<file path="src/rtl/ro_meas_pkg.sv">
// ro_meas_pkg
// Shared types and constants for the ring-oscillator frequency meter.
//   - meas_state_e : measurement FSM states
//   - *_DEF        : default parameter values for the meter and its synchronizer
//   - arm_cycles() : length of the ARM phase for a given synchronizer depth
package ro_meas_pkg;

    localparam int CNT_W_DEF       = 24;
    localparam int WIN_W_DEF       = 20;
    localparam int SYNC_STAGES_DEF = 2;

    typedef enum logic [1:0] {
        IDLE  = 2'd0,
        ARM   = 2'd1,
        COUNT = 2'd2,
        DONE  = 2'd3
    } meas_state_e;

    // ARM has to cover every synchronizer flop plus the history flop so that
    // the level captured before the oscillator was enabled cannot produce a
    // spurious edge once counting starts.
    function automatic int arm_cycles(input int syncStages);
        return syncStages + 1;
    endfunction

endpackage

</file>
<file path="src/rtl/ro_sync_edge_det.sv">
// ro_sync_edge_det
// Brings the asynchronous oscillator signal into the clk_i domain and flags
// its rising edges.
// Ports:
//   clk_i    : system clock
//   rst_n_i  : asynchronous active-low reset
//   async_i  : asynchronous input level (SYNC_STAGES must be 2..4)
//   rise_o   : one-cycle pulse per synchronized rising edge
module ro_sync_edge_det
    import ro_meas_pkg::*;
#(
    parameter int SYNC_STAGES = SYNC_STAGES_DEF
) (
    input  logic clk_i,
    input  logic rst_n_i,
    input  logic async_i,
    output logic rise_o
);

    logic [SYNC_STAGES-1:0] sync_q;
    logic                   hist_q;

    always_ff @(posedge clk_i or negedge rst_n_i) begin
        if (!rst_n_i) begin
            sync_q <= '0;
            hist_q <= 1'b0;
        end else begin
            sync_q <= {sync_q[SYNC_STAGES-2:0], async_i};
            hist_q <= sync_q[SYNC_STAGES-1];
        end
    end

    assign rise_o = sync_q[SYNC_STAGES-1] & ~hist_q;

endmodule

</file>
<file path="src/rtl/ro_freq_meter.sv">
// ro_freq_meter
// Counts rising edges of the selected (pre-divided) ring-oscillator output
// over a programmable number of wb_clk_i cycles.
// Ports:
//   wb_clk_i    : system clock
//   wb_rst_n_i  : asynchronous active-low reset
//   ro_in_i     : selected oscillator output, asynchronous
//   start_i     : single-cycle measurement request (ignored while busy)
//   abort_i     : cancel a measurement in ARM or COUNT
//   window_i    : window length in wb_clk_i cycles, sampled on start
//   ro_start_o  : oscillator enable, high during ARM and COUNT
//   busy_o      : high whenever the FSM is not IDLE
//   done_o      : one-cycle pulse when count_o/ovf_o are updated
//   count_o     : last completed (saturating) edge count
//   ovf_o       : last completed measurement saturated
module ro_freq_meter
    import ro_meas_pkg::*;
#(
    parameter int CNT_W       = CNT_W_DEF,
    parameter int WIN_W       = WIN_W_DEF,
    parameter int SYNC_STAGES = SYNC_STAGES_DEF
) (
    input  logic             wb_clk_i,
    input  logic             wb_rst_n_i,
    input  logic             ro_in_i,
    input  logic             start_i,
    input  logic             abort_i,
    input  logic [WIN_W-1:0] window_i,
    output logic             ro_start_o,
    output logic             busy_o,
    output logic             done_o,
    output logic [CNT_W-1:0] count_o,
    output logic             ovf_o
);

    localparam int ARM_CYC = arm_cycles(SYNC_STAGES);

    meas_state_e      state_q, state_d;
    logic [WIN_W-1:0] win_q;
    logic [WIN_W-1:0] winCnt_q, winCnt_d;
    logic [CNT_W-1:0] edgeCnt_q, edgeCnt_d;
    logic             ovfInt_q, ovfInt_d;
    logic [2:0]       armCnt_q, armCnt_d;
    logic [CNT_W-1:0] count_q;
    logic             ovf_q;
    logic             winLatch;
    logic             loadResult;
    logic             rise;

    ro_sync_edge_det #(
        .SYNC_STAGES (SYNC_STAGES)
    ) u_sync (
        .clk_i   (wb_clk_i),
        .rst_n_i (wb_rst_n_i),
        .async_i (ro_in_i),
        .rise_o  (rise)
    );

    always_ff @(posedge wb_clk_i or negedge wb_rst_n_i) begin
        if (!wb_rst_n_i) begin
            state_q   <= IDLE;
            win_q     <= '0;
            winCnt_q  <= '0;
            edgeCnt_q <= '0;
            ovfInt_q  <= 1'b0;
            armCnt_q  <= '0;
            count_q   <= '0;
            ovf_q     <= 1'b0;
        end else begin
            state_q   <= state_d;
            winCnt_q  <= winCnt_d;
            edgeCnt_q <= edgeCnt_d;
            ovfInt_q  <= ovfInt_d;
            armCnt_q  <= armCnt_d;
            if (winLatch) begin
                win_q <= window_i;
            end
            // The result is captured on the edge that enters DONE, using the
            // next-state count so the final COUNT cycle's edge is included.
            if (loadResult) begin
                count_q <= edgeCnt_d;
                ovf_q   <= ovfInt_d;
            end
        end
    end

    always_comb begin
        state_d    = state_q;
        winCnt_d   = winCnt_q;
        edgeCnt_d  = edgeCnt_q;
        ovfInt_d   = ovfInt_q;
        armCnt_d   = armCnt_q;
        winLatch   = 1'b0;
        loadResult = 1'b0;

        case (state_q)
            IDLE: begin
                if (start_i) begin
                    winLatch  = 1'b1;
                    edgeCnt_d = '0;
                    ovfInt_d  = 1'b0;
                    armCnt_d  = '0;
                    state_d   = ARM;
                end
            end

            ARM: begin
                if (abort_i) begin
                    state_d = IDLE;
                end else if (armCnt_q == 3'(ARM_CYC - 1)) begin
                    if (win_q == '0) begin
                        state_d    = DONE;
                        loadResult = 1'b1;
                    end else begin
                        state_d  = COUNT;
                        winCnt_d = win_q;
                    end
                end else begin
                    armCnt_d = armCnt_q + 3'd1;
                end
            end

            COUNT: begin
                // Saturate at all-ones; an edge arriving at saturation marks overflow.
                if (rise) begin
                    if (edgeCnt_q == '1) begin
                        ovfInt_d = 1'b1;
                    end else begin
                        edgeCnt_d = edgeCnt_q + CNT_W'(1);
                    end
                end
                if (abort_i) begin
                    state_d = IDLE;
                end else begin
                    winCnt_d = winCnt_q - WIN_W'(1);
                    if (winCnt_q == WIN_W'(1)) begin
                        state_d    = DONE;
                        loadResult = 1'b1;
                    end
                end
            end

            DONE: begin
                state_d = IDLE;
            end

            default: begin
                state_d = IDLE;
            end
        endcase
    end

    assign ro_start_o = (state_q == ARM) || (state_q == COUNT);
    assign busy_o     = (state_q != IDLE);
    assign done_o     = (state_q == DONE);
    assign count_o    = count_q;
    assign ovf_o      = ovf_q;

endmodule

</file>
<file path="config.mk">
export PLATFORM = ihp-sg13g2
export DESIGN_NAME = ro_freq_meter
export DESIGN_NICKNAME = d
export VERILOG_FILES = /design/src/rtl/ro_meas_pkg.sv /design/src/rtl/ro_sync_edge_det.sv /design/src/rtl/ro_freq_meter.sv
export SDC_FILE = /design/constraint.sdc
export NUM_CORES = 1
export LEC_CHECK = 0
export BUFFER_PORTS_ARGS = -buffer_cell sg13g2_buf_4
export CAP_MARGIN = 20
export CORE_MARGIN = 35
export CORE_UTILIZATION = 30
export DETAILED_ROUTE_END_ITERATION = 10
export GPL_TIMING_DRIVEN = 0
export PLACE_DENSITY_LB_ADDON = 0.05
export SYNTH_ARGS = -nofsm -noshare
export SYNTH_HDL_FRONTEND = slang
export SYNTH_SLANG_ARGS = --single-unit
export TNS_END_PERCENT = 20
</file>
<file path="constraint.sdc">
create_clock -name wb_clk_i -period 2.8 [get_ports wb_clk_i]
set_input_delay 0.14 -clock wb_clk_i [delete_from_list [all_inputs] [get_ports wb_clk_i]]
set_output_delay 0.14 -clock wb_clk_i [all_outputs]
set_load 0.02 [all_outputs]
</file>
== After elaboration in Yosys (flattened, before gate mapping) ==
Index checks and enable logic that the tools add are counted.

* Multiplexer cells: 32
* Eq/ne operators: 14
* Reduce and logical (&&, ||, !) cells: 9
* Bitwise logic cells: 2
* Add/sub/neg operators: 3

{| class="wikitable"
|+ Operators with widths
! kind !! count
|-
| $mux W20 || 4
|-
| $mux W24 || 3
|-
| $pmux W24 S2 || 1
|-
| $pmux W20 S2 || 1
|-
| $add A24 B1 Y24 const B || 1
|-
| $eq A24 B24 Y1 const B || 1
|-
| $eq A20 B1 Y1 const B || 1
|-
| $logic_not A20 Y1 || 1
|-
| $sub A20 B1 Y20 const B || 1
|-
| $ne A2 B2 Y1 const B || 6
|-
| $mux W1 || 11
|-
| $mux W2 || 5
|-
| $mux W3 || 3
|-
| $pmux W2 S4 || 1
|-
| $ne A3 B3 Y1 const B || 2
|-
| $pmux W3 S2 || 1
|-
| $reduce_bool A2 Y1 || 3
|-
| $reduce_and A5 Y1 || 1
|-
| $eq A2 B2 Y1 const B || 2
|-
| $pmux W1 S2 || 2
|-
| $reduce_and A4 Y1 || 1
|-
| $add A3 B1 Y3 const B || 1
|-
| $eq A3 B2 Y1 const B || 1
|-
| $reduce_and A3 Y1 || 1
|-
| other kinds (5) || 5
|}

* Output and inout port bits: 28
* Register bits after elaboration: 98
* Word-level logic and storage cells: 70

== Longest topological paths before layout ==
Gate-level depths: netlist of run 1.

* Depth in word-level cells: 5
* Gate-level depth with buffers: 10

== Modules after synthesis ==
A second synthesis of run 1 with hierarchy kept.

* Cell total of the unflattened synthesis: 526
* Area, all modules: 9265.6 µm²

{| class="wikitable"
|+ By module, submodules not included
! module !! instances !! cells an instance !! sequential area each (µm²) !! area an instance (µm²)
|-
| ro_freq_meter || 1 || 522 || 4653.9 || 9106.0
|-
| ro_sync_edge_det || 1 || 4 || 147.0 || 159.7
|}

== Worst setup path before layout of run 1 ==
OpenSTA, ideal clock, no wires.

* Path kind: flip-flop to flip-flop
* From: register edgeCnt_q[2]
* To: register count_q[12], in the netlist count_o[12]
* Setup slack: 1.447 ns
* Library setup time: 0.119 ns
* Arrival time: 1.234 ns
* Data required time: 2.681 ns
* Cell stages (with the launch flop): 11
* Cells stage by stage: dfrbpq_1 -> and4_1 -> buf_8 -> and4_1 -> buf_8 -> nand3_1 -> or2_1 -> buf_4 -> buf_16 -> o21ai_1 -> mux2_1

* Longest elaborated chain between the ends: 4

{| class="wikitable"
|+ Ends and longest elaborated chain
! element !! RTL line !! text
|-
| start: declaration || ro_freq_meter.sv:41 || <nowiki>logic [CNT_W-1:0] edgeCnt_q, edgeCnt_d;</nowiki>
|-
| start signal: assignment || ro_freq_meter.sv:72 || <nowiki>edgeCnt_q <= edgeCnt_d;</nowiki>
|-
| $add A24 B1 Y24 or $eq A24 B24 Y1 (tied branches) || ro_freq_meter.sv:129, ro_freq_meter.sv:126 ||
|-
| $mux W24 * || ro_freq_meter.sv:126 || <nowiki>if (edgeCnt_q == '1) begin</nowiki>
|-
| $mux W24 * || ro_freq_meter.sv:125 || <nowiki>if (rise) begin</nowiki>
|-
| $pmux W24 S2 * || ro_freq_meter.sv:96 || <nowiki>case (state_q)</nowiki>
|-
| via edgeCnt_d[12] || ro_freq_meter.sv:41 ||
|-
| end signal: assignment || ro_freq_meter.sv:81 || <nowiki>count_q <= edgeCnt_d;</nowiki>
|-
| end: declaration || ro_freq_meter.sv:44 || <nowiki>logic [CNT_W-1:0] count_q;</nowiki>
|}

Mark *: on every way through the listed nets, which the timed path passes. The rest lies on a longest branch.
A chain may end at the register's enable or synchronous reset.

== Worst setup path in the final report of run 1 ==
* From: register state_q[0]
* To: output ro_start_o

* Longest elaborated chain between the ends: 2

{| class="wikitable"
|+ Ends and longest elaborated chain
! element !! RTL line !! text
|-
| start: declaration || ro_freq_meter.sv:38 || <nowiki>meas_state_e state_q, state_d;</nowiki>
|-
| start signal: assignment || ro_freq_meter.sv:70 || <nowiki>state_q <= state_d;</nowiki>
|-
| $eq A2 B1 Y1 or $eq A2 B2 Y1 (tied branches) || ro_freq_meter.sv:153 || <nowiki>assign ro_start_o = (state_q == ARM) || (state_q == COUNT);</nowiki>
|-
| $logic_or A1 B1 Y1 * || ro_freq_meter.sv:153 ||
|-
| end: declaration || ro_freq_meter.sv:29 || <nowiki>output logic ro_start_o,</nowiki>
|}

Every way passes the cells marked *; elsewhere a longest branch is shown, timed or not.

==> results by group, run 1 <==
Run status
  – Status: complete, but fails checks
  – Violated checks: max-fanout violations

Clock tree
  – # hold bufs at CTS: 3
  – H-tree levels: 4
  – CTS Sinks: 98
  – Setup bufs post-CTS: 0
  – Num CTS Buffers: 17
  – Root buffer cell: buf_8
  – Clock transition at path regs: 30 ps
  – Clock buffer depth: 2
  – CTS tree: built
  – CTS resizes: 0
  – Clock latency on the worst-skew pair: 300 ps

STA
  – Final setup violation count: 0
  – Final worst path period need: 2142 ps
  – RSZ-0062 raised after global routing: false
  – Final period utilization: 76.49%
  – Slew headroom: 88.68%
  – Max-fanout violation count: 1
  – TNS Setup: 0 ps
  – Hold Violations, Final: 0
  – Fmax: approximately 470 MHz
  – Worst-margin pin slew: between 200 and 300 ps
  – Worst clock skew: 4.455 ps
  – Final Max Tran Viols: 0

Critical path
  – RR Startpoint: u_sync.sync_q[1]
  – Reg2reg path depth: 13
  – CP Capture Type: primary output
  – Worst EP required: between 2000 and 3000 ps
  – Critical Setup Path Class: reg2out
  – Worst R2R End: ovf_o
  – Critical Path Sink: ro_start_o
  – Worst Setup SP: state_q[0]
  – R2r setup slk: 820 ps
  – Critical path arrival: 2000 ps
  – Crit-path max FO: 8
  – Critical Path Start Type: flop

Synthesis
  – Post-Syn Nets: about 520
  – Top FF cell, synth: dfrbpq_1
  – YS warnings: 1
  – Cell taking the most area after synthesis: dfrbpq_1
  – Mean area per synthesized cell: 18.22 um^2
  – Mapped Cells: 497
  – Synth top cells by count: dfrbpq_1 (98), o21ai_1 (55), mux2_1 (48), nand2_1 (45), a21oi_1 (37)
  – Netlist cell types: 33
  – Post-synth design cell area: between 9000 and 10,000 um^2
  – Most common cell in the netlist: dfrbpq_1
  – Synth area leaders: dfrbpq_1 (53%), mux2_1 (9.6%), o21ai_1 (5.5%)
  – Synth top area share: 53.01%
  – Flops & latches, synth: 98
  – Sequential fraction of the synthesis area: 53.01%

Global routing
  – Total congestion overflow: 0
  – Global-route wire length before repair: 30.85 mm
  – Vias in the first global route: approximately 4,300
  – GRT Resource Usage Total: 4.703%
  – Initial antenna violation count: 0
  – Largest net degree at the start of global routing: 17

Die
  – Die Y: 243.8 um
  – Die X: 243.8 um
  – CORE AREA: 29,470 um^2
  – Starting Density: 30.73%
  – Tap cells: 0
  – Die area: 59,420 um^2
  – Io pins: 53
  – Cell Rows: 45

Power and ir drop
  – VDD IR max: 9.391 mV
  – Power Dens Cells: ~410 nW/um^2
  – Leakage: roughly 1200 nW
  – Tot Pwr: 0.004487 W

Flow run
  – Max cap viols: 0

Route
  – Avg WL per Cell: 32.96 um
  – Drt pass-1 iters: 5
  – Post-route DRC: 0
  – Vias per cell: 6.479
  – Metal4 wire len: 208 um
  – DR WL Metal3: between 10 and 15 mm
  – Total wire length: 20.57 mm
  – Vias: 4,043
  – Final ANT Viol Nets: 0
  – Initial detailed-routing violation count: between 150 and 200
  – Metal2 WL: about 9.5 mm

Placement
  – Hpwl dp: ~16 mm
  – # port buffers: 52
  – Routability congestion estimate from global placement: 0.4896

Layout
  – Antenna diodes: 0
  – Fillers: 1,859
  – Layout cell share with drive strength beyond 1: 16.83%
  – Nets@finish: around 640
  – P&R area growth vs syn: 21.37%

Worst hold path
  – Worst min-delay path category: in2reg
## layout by cell type, fill, tap and decap left out, types with 5 or more instances in the layout
cell,n
nand2b_1,5
nand2_1,45
buf_16,17
nor2_1,20
buf_4,60
o21ai_1,55
and3_1,7
buf_1,51
dfrbpq_1,98
inv_1,32
and2_1,11
nor3_1,12
a21oi_1,37
a21o_1,6
buf_2,10
nand4_1,12
nor4_1,13
a22oi_1,11
mux2_1,48
nand3_1,29
buf_8,7
or2_1,8
## registers in the layout, summed over array words and instances (netlist names)
register / cells
win_q: 20
u_sync.sync_q: 2
count_o: 24
ovfInt_q: 1
u_sync.hist_q: 1
state_q: 2
armCnt_q: 3
winCnt_q: 20
ovf_o: 1
edgeCnt_q: 24
## cell type report
class	count	area, um^2	area share [%]
sequential	98	4801	43.67
multi-input combinational	345	3685	33.52
timing repair buffer	96	1110	10.10
clock buffer	17	749.3	6.816
buffer	36	473.6	4.308
inverter	18	97.98	0.8912
clock inverter	14	76.20	0.6932
## through the flow
step | area [um^2] | std cells | worst slack (ps) | utilization, % | hold WS (ps)
floorplan | 9057 | 497 | 1447 | - | 172.2
global placement | 9812 | 549 | 1193 | 33.29 | 184.9
detailed placement | 10100 | 589 | 816.3 | 34.28 | 184.2
CTS | 10980 | 623 | 627.2 | 37.24 | 5.347
global route | 10990 | 624 | 511.7 | 37.30 | 0.2789
finish | 10990 | 624 | 658.4 | 37.30 | 27.77
## kinds of logic after synthesis
kind of cell           after synthesis  synth area share, %
AOI/OAI and AO/OA                  114                12.18
and+or+nand+nor                    183                18.89
DFF                                 98                53.01
muxes                               48                9.616
buffers and inverters               54                6.310
## layer usage
layer / GRT usage [%] / share of wire, % / vias to the layer above
Metal1: - / - / 2094
Metal5: 0 / 0.063 / -
Metal4: 0.02196 / 1.0 / 4
Metal3: 8.905 / 53 / 48
Metal2: 9.946 / 46 / 1897
## worst min path at each step
| stage | cells after the start | slack [ps] | start | end |
|---|---|---|---|---|
| floorplan | 0 | 170 | ro_in_i | u_sync.sync_q[0] |
| global placement | 0 | 180 | u_sync.sync_q[0] | u_sync.sync_q[1] |
| detailed placement | 0 | 180 | u_sync.sync_q[0] | u_sync.sync_q[1] |
| CTS | 2 | 5 | window_i[18] | win_q[18] |
| global route | 2 | 0.3 | window_i[15] | win_q[15] |
| finish | 2 | 30 | window_i[15] | win_q[15] |
## report_power, final
part           switching (W)  internal [W]  total (W)
sequential          0.000183       0.00232    0.00250
clock               0.000439      0.000871    0.00131
combinational       0.000356      0.000320   0.000676
total               0.000978       0.00351    0.00449
## critical path, cell delays in order, from the launching register on
cell and delay [ps]:
dfrbpq_1 170, buf_4 100, nand2b_2 130, buf_2 120, buf_1 210, buf_2 160
buf_1 220, buf_2 160, buf_1 210, nand2_1 100, buf_4 110
(Power assumes the default switching activity.)
==> run 2: changes to the inputs <==
==> constraint.sdc (replaced) <==
create_clock -name wb_clk_i -period 2.1 [get_ports wb_clk_i]
set_input_delay 0.105 -clock wb_clk_i [delete_from_list [all_inputs] [get_ports wb_clk_i]]
set_output_delay 0.105 -clock wb_clk_i [all_outputs]
set_load 0.02 [all_outputs]
==> run 2 against run 1 <==
  * The run still ends with max-fanout violations unresolved
  * Sequential power grew 33%
  * Non-clock buffer count grew 17
  * Utilization grew 0.96 points
  * Sequential share of layout area shrank 1.1 points
  * Global-route usage is essentially flat
  * Register-to-register slack lost 640 ps
  * Hold slack gained 41 ps
  * Critical path depth is the same
  * Die area is the same
  * Clock-buffer cell count is the same
  * Setup slack lost 480 ps
  * Clock power grew 33%
==> results by group, run 2 (same netlist as run 1, synthesis figures left out) <==
Run status
  – Status: complete, but fails checks (unchanged)
  – Violated checks: max-fanout violations (unchanged)

Route
  – Total wire length: 20.70 mm (was 20.57 mm)
  – Vias per cell: 6.388 (was 6.479)
  – Metal4 wire len: 255 um (was 208 um)
  – DR WL Metal3: 10.83 mm (was 10.81 mm)
  – Vias: 4,095 (was 4,043)
  – Drt pass-1 iters: 4 (was 5)
  – Final ANT Viol Nets: 0 (unchanged)
  – Post-route DRC: 0 (unchanged)
  – Metal2 WL: 9.618 mm (was 9.532 mm)
  – Initial detailed-routing violation count: 173 (was 154)
  – Avg WL per Cell: 32.30 um (was 32.96 um)

Critical path
  – Reg2reg path depth: 13 (unchanged)
  – Worst Setup SP: state_q[0] (unchanged)
  – Critical Path Start Type: flop (unchanged)
  – Critical Path Sink: ro_start_o (unchanged)
  – Critical Setup Path Class: reg2out (unchanged)
  – Crit-path max FO: 8 (unchanged)
  – Crit path top cell by count: buf_2
  – Critical path arrival: 1820 ps (was 2000 ps)
  – Cell family with most CP delay: buffers and inverters (unchanged)
  – Critical path depth: 10 (unchanged)
  – R2r setup slk: 180 ps (was 820 ps)
  – Worst R2R End: ovf_o (unchanged)
  – CP Capture Type: primary output (unchanged)
  – Cells along the critical path: buf_4 > nand2b_2 > buf_2 > buf_2 > buf_2 > buf_2 > buf_2 > buf_1 > nand2_1 > buf_4 (was buf_4 > nand2b_2 > buf_2 > buf_1 > buf_2 > buf_1 > buf_2 > buf_1 > nand2_1 > buf_4)
  – CP peak stage delay: 210 ps (was 220 ps)
  – Worst EP required: 2000 ps (was 2660 ps)
  – RR Startpoint: u_sync.sync_q[1] (unchanged)
  – Buf+Inv Stages, Crit Path: 8 (unchanged)
  – Slowest CP cell: buf_1 (unchanged)

Layout
  – Layout cell share with drive strength beyond 1: 16.85% (was 16.83%)
  – Area of the multi-input gates: 3685 um^2 (unchanged)
  – Antenna diodes: 0 (unchanged)
  – Sequential Area: 4801 um^2 (unchanged)
  – Nets@finish: 654 (was 637)
  – P&R area growth vs syn: 24.50% (was 21.37%)
  – Commonest non-fill, non-tap cells in the layout: dfrbpq_1 (98), buf_4 (60), o21ai_1 (55) (unchanged)
  – Cell Count, Final, Fillers Out: 641 (was 624)
  – Most common cell after layout, fill and taps aside: dfrbpq_1 (unchanged)
  – Fillers: 1,852 (was 1,859)

STA
  – Final period utilization: 91.64%
  – Final Max Tran Viols: 0 (unchanged)
  – Worst-margin pin slew: 284.1 ps (was 283.9 ps)
  – Fmax: 519.6 MHz
  – Hold Violations, Final: 0 (unchanged)
  – Worst clock skew: 4.242 ps (was 4.455 ps)
  – RSZ-0062 raised after global routing: false (unchanged)
  – Final worst path period need: 1924 ps
  – TNS Setup: 0 ps (unchanged)
  – Max-fanout violation count: 1 (unchanged)
  – Slew headroom: 88.67% (was 88.68%)
  – Final setup violation count: 0 (unchanged)

Die
  – Tap cells: 0 (unchanged)
  – CORE AREA: 29,470 um^2 (unchanged)
  – Die Y: 243.8 um (unchanged)
  – Die X: 243.8 um (unchanged)
  – Starting Density: 30.73% (unchanged)
  – Io pins: 53 (unchanged)
  – Die area: 59,420 um^2 (unchanged)
  – Cell Rows: 45 (unchanged)

Power and ir drop
  – Power Dens Cells: 532.2 nW/um^2 (was 408.1 nW/um^2)
  – Leakage: 1212 nW (was 1225 nW)
  – VDD IR max: 12.66 mV (was 9.391 mV)

Global routing
  – Global-route wire length before repair: 31.12 mm (was 30.85 mm)
  – Largest net degree at the start of global routing: 17 (unchanged)
  – Total congestion overflow: 0 (unchanged)
  – Vias in the first global route: 4,361 (was 4,303)
  – Initial antenna violation count: 0 (unchanged)
  – GRT Resource Usage Total: 4.727% (was 4.703%)

Clock tree
  – Root buffer cell: buf_8 (unchanged)
  – Clock buffer depth: 2 (unchanged)
  – Num CTS Buffers: 17 (unchanged)
  – CTS tree: built (unchanged)
  – CTS Sinks: 98 (unchanged)
  – Clock latency on the worst-skew pair: 300 ps (about the same)
  – H-tree levels: 4 (unchanged)
  – Clock transition at path regs: 30 ps (about the same)

Placement
  – Routability congestion estimate from global placement: 0.4896 (unchanged)
  – Dpl cells: 589 (unchanged)
  – Hpwl dp: 16.36 mm (unchanged)
  – # port buffers: 52 (unchanged)

Flow run
  – Max cap viols: 0 (unchanged)

Worst hold path
  – Worst min-delay path category: in2reg (unchanged)
  – WHS Path Cells: 4 (was 2)
## run 2: cell types whose count changed in the layout (fill, tap and decap cells not counted), sizes merged
cell,change
dlygate4sd3,+17
## run 2: layout make-up
class	instances	share of cell area [%]
Clock buffer	17	6.645
Multi-Input combinational cell	345	32.68
Inverter	18	0.8689
Timing Repair Buffer	113	12.36
Sequential cell	98	42.57
Clock inverter	14	0.6758
Buffer	36	4.200
## run 2: worst min-delay path by stage
stage,startpoint,end,slack (ps)
after global placement,u_sync.sync_q[0],u_sync.sync_q[1],180
after CTS,start_i,armCnt_q[1],50
after global routing,start_i,armCnt_q[1],60
final,start_i,armCnt_q[1],70
after floorplan,ro_in_i,u_sync.sync_q[0],140
after detailed placement,u_sync.sync_q[0],u_sync.sync_q[1],180
## run 2: timing repair
action / in CTS / in global routing
hold buffers: 21 / 0
resized for setup: 1 / 2
endpoints found under the hold margin: 21 / 0
setup buffers: 0 / 0
endpoints found under the setup margin: 1 / 6
## run 2: worst min-delay path, cell delays in order
cell and delay (ps):
buf_4 70, o21ai_1 70, nand2_1 50, o21ai_1 40
## run 2: per-stage QoR
stage / hold WS (ps) / total power (W) / util (%) / cell area, um^2 / setup slack (ps)
finish: 68.90 / 0.006002 / 38.26 / 11280 / 175.5
global route: 61.21 / 0.006257 / 38.26 / 11280 / 18.70
CTS: 48.60 / 0.006055 / 38.25 / 11270 / 57.57
detailed placement: 184.2 / 0.004272 / 34.28 / 10100 / 116.3
global placement: 184.9 / 0.004233 / 33.29 / 9812 / 493.4
floorplan: 137.2 / 0.003869 / - / 9057 / 747.3
## run 2: report_power, final
part | switching (W) | internal, W
Combinational | 0.000479 | 0.000444
Sequential | 0.000244 | 0.00309
Clock | 0.000583 | 0.00116
## run 2: layer usage
metal	GRT usage, %	vias up	part of all wire [%]
Metal1	-	2129	-
Metal2	10.08	1923	46
Metal3	8.882	43	52
Metal4	0.02196	0	1.2
Metal5	0	-	0
==> run 3: changes to the inputs <==
==> constraint.sdc (replaced) <==
create_clock -name wb_clk_i -period 2.5 [get_ports wb_clk_i]
set_input_delay 0.125 -clock wb_clk_i [delete_from_list [all_inputs] [get_ports wb_clk_i]]
set_output_delay 0.125 -clock wb_clk_i [all_outputs]
set_load 0.02 [all_outputs]
==> run 3 against run 2 <==
  * The flow still finishes with violations (max-fanout violations)
  * Largest power group unchanged
  * Combinational power is 16% lower
  * Sequential power down 16%
  * Critical path depth stayed put
  * Setup slack better by 200 ps
==> results by group, run 3 (same netlist as run 1, synthesis figures left out) <==
Run status
  – Status: complete, but fails checks (unchanged)
  – Violated checks: max-fanout violations (unchanged)

Clock tree
  – Root buffer cell: buf_8 (unchanged)
  – CTS resizes: 0 (was 1)
  – CTS Sinks: 98 (unchanged)
  – Clock transition at path regs: 30 ps (about the same)
  – Clock buffer depth: 2 (unchanged)
  – CTS tree: built (unchanged)
  – Clock latency on the worst-skew pair: 300 ps (about the same)
  – H-tree levels: 4 (unchanged)
  – # hold bufs at CTS: 19 (was 21)
  – Num CTS Buffers: 17 (unchanged)
  – Setup bufs post-CTS: 0 (unchanged)

STA
  – TNS Setup: 0 ps (unchanged)
  – Final Max Tran Viols: 0 (unchanged)
  – Hold Violations, Final: 0 (unchanged)
  – Max-fanout violation count: 1 (unchanged)
  – RSZ-0062 raised after global routing: false (unchanged)
  – Worst clock skew: 4.346 ps (was 4.242 ps)
  – Fmax: 470.9 MHz
  – Final period utilization: 84.94%
  – Final worst path period need: 2123 ps
  – Worst-margin pin slew: 284.0 ps (was 284.1 ps)
  – Final setup violation count: 0 (unchanged)
  – Slew headroom: 88.67% (about the same)

Layout
  – Nets@finish: 652 (was 654)
  – Antenna diodes: 0 (unchanged)
  – Commonest non-fill, non-tap cells in the layout: dfrbpq_1 (98), buf_4 (60), o21ai_1 (55) (unchanged)
  – P&R area growth vs syn: 24.08% (was 24.50%)
  – Most common cell after layout, fill and taps aside: dfrbpq_1 (unchanged)
  – Layout cell share with drive strength beyond 1: 16.43% (was 16.85%)
  – Cell Count, Final, Fillers Out: 639 (was 641)
  – Util after Layout: 38.13% (was 38.26%)

Die
  – Tap cells: 0 (unchanged)
  – Die Y: 243.8 um (unchanged)
  – Die area: 59,420 um^2 (unchanged)
  – CORE AREA: 29,470 um^2 (unchanged)
  – Cell Rows: 45 (unchanged)
  – Starting Density: 30.73% (unchanged)
  – Die X: 243.8 um (unchanged)
  – Io pins: 53 (unchanged)

Worst hold path
  – Worst min-delay path category: in2reg (unchanged)
  – Min-Delay Startpoint: window_i[7] (was start_i)

Critical path
  – CP peak stage delay: 220 ps (was 210 ps)
  – Critical Setup Path Class: reg2out (unchanged)
  – CP Capture Type: primary output (unchanged)
  – Buf+Inv Stages, Crit Path: 8 (unchanged)
  – Cells along the critical path: buf_4 > nand2b_2 > buf_2 > buf_1 > buf_2 > buf_1 > buf_2 > buf_1 > nand2_1 > buf_4 (was buf_4 > nand2b_2 > buf_2 > buf_2 > buf_2 > buf_2 > buf_2 > buf_1 > nand2_1 > buf_4)
  – Worst Setup SP: state_q[0] (unchanged)
  – RR Startpoint: u_sync.sync_q[1] (unchanged)
  – Critical Path Start Type: flop (unchanged)
  – Cell family with most CP delay: buffers and inverters (unchanged)
  – Critical path arrival: 2000 ps (was 1820 ps)
  – Crit-path max FO: 8 (unchanged)
  – Worst EP required: 2380 ps (was 2000 ps)
  – Slowest CP cell: buf_1 (unchanged)

Placement
  – Hpwl dp: 16.36 mm (unchanged)
  – # port buffers: 52 (unchanged)
  – Dpl cells: 589 (unchanged)
  – Routability congestion estimate from global placement: 0.4896 (unchanged)

Power and ir drop
  – NetSw: 0.001094 W (was 0.001306 W)
  – Seq pwr share: 55.6% (about the same)
  – Power Dens Cells: 448.1 nW/um^2 (was 532.2 nW/um^2)
  – VDD IR max: 10.52 mV (was 12.66 mV)
  – Internal power: 0.003941 W (was 0.004694 W)
  – Gate power share: 15.3% (was 15.4%)
  – Clock share of power: 29.1% (about the same)
  – Switching part of the total power: 21.72% (was 21.76%)
  – Leakage: 1214 nW (was 1212 nW)

Global routing
  – GRT Resource Usage Total: 4.727% (unchanged)
  – Metal2 usage: 10.08% (about the same)
  – Initial antenna violation count: 0 (unchanged)
  – Vias in the first global route: 4,355 (was 4,361)
  – Total congestion overflow: 0 (unchanged)
  – GR Layer Usage Metal3: 8.888% (was 8.882%)
  – Most Used Layer, Global Route: Metal2 (unchanged)
  – Metal4 global-route usage: 0.02196% (unchanged)
  – Global-route wire length before repair: 31.11 mm (was 31.12 mm)
  – Largest net degree at the start of global routing: 17 (unchanged)

Route
  – Drt pass-1 iters: 4 (unchanged)
  – Vias per cell: 6.374 (was 6.388)
  – Total wire length: 20.65 mm (was 20.70 mm)
  – Vias: 4,073 (was 4,095)
  – Post-route DRC: 0 (unchanged)
  – Initial detailed-routing violation count: 171 (was 173)
  – Avg WL per Cell: 32.31 um (was 32.30 um)
  – Final ANT Viol Nets: 0 (unchanged)

Flow run
  – Max cap viols: 0 (unchanged)
run 3: cell types whose count changed in the layout (fill, tap and decap cells not counted), sizes merged:
cell,change
dlygate4sd3,-2
run 3: stage by stage:
stage / hold slack (ps) / power [W] / setup WS, ps / instance area [um^2]
after floorplan: 157.2 / 0.003250 / 1147 / 9057
after global placement: 184.9 / 0.003556 / 893.4 / 9812
after detailed placement: 184.2 / 0.003588 / 516.3 / 10100
after CTS: 0.7514 / 0.005084 / 342.2 / 11240
after global routing: 2.584 / 0.005253 / 226.7 / 11240
final: 17.09 / 0.005036 / 376.6 / 11240
run 3: final cells by class:
type,instances,area (um^2)
plain buffers,36,473.6
clock inverters,14,76.20
clock buffers,17,749.3
flip-flops and latches,98,4801
multi-input cells,345,3685
repair buffers,111,1355
fillers,1855,18240
inverters,18,97.98
run 3: path summary, 6_finish.rpt:
check                                         to  slack [ps]  cells past startpoint
worst max-delay path                  ro_start_o         380                     10
worst min-delay path                    win_q[7]          20                      2
worst max register to register             ovf_o         520                     13
worst min register to register  u_sync.sync_q[1]         190                      0
max in group asynchronous          edgeCnt_q[20]        1840                      4
min in group asynchronous            winCnt_q[4]         190                      2
run 3: power groups by stage:
stage                     Sequential (W)  Clock (W)  Combinational [W]
after floorplan                  0.00275          0           0.000499
after global placement           0.00283          0           0.000730
after detailed placement         0.00282          0           0.000764
after CTS                        0.00281    0.00149           0.000784
after global routing             0.00284    0.00155           0.000862
final                            0.00280    0.00147           0.000771
run 3: layer usage:
metal | wire (um) | share of wire (%)
Metal5 | 0 | 0
Metal3 | 10820 | 52
Metal2 | 9558 | 46
Metal4 | 271 | 1.3
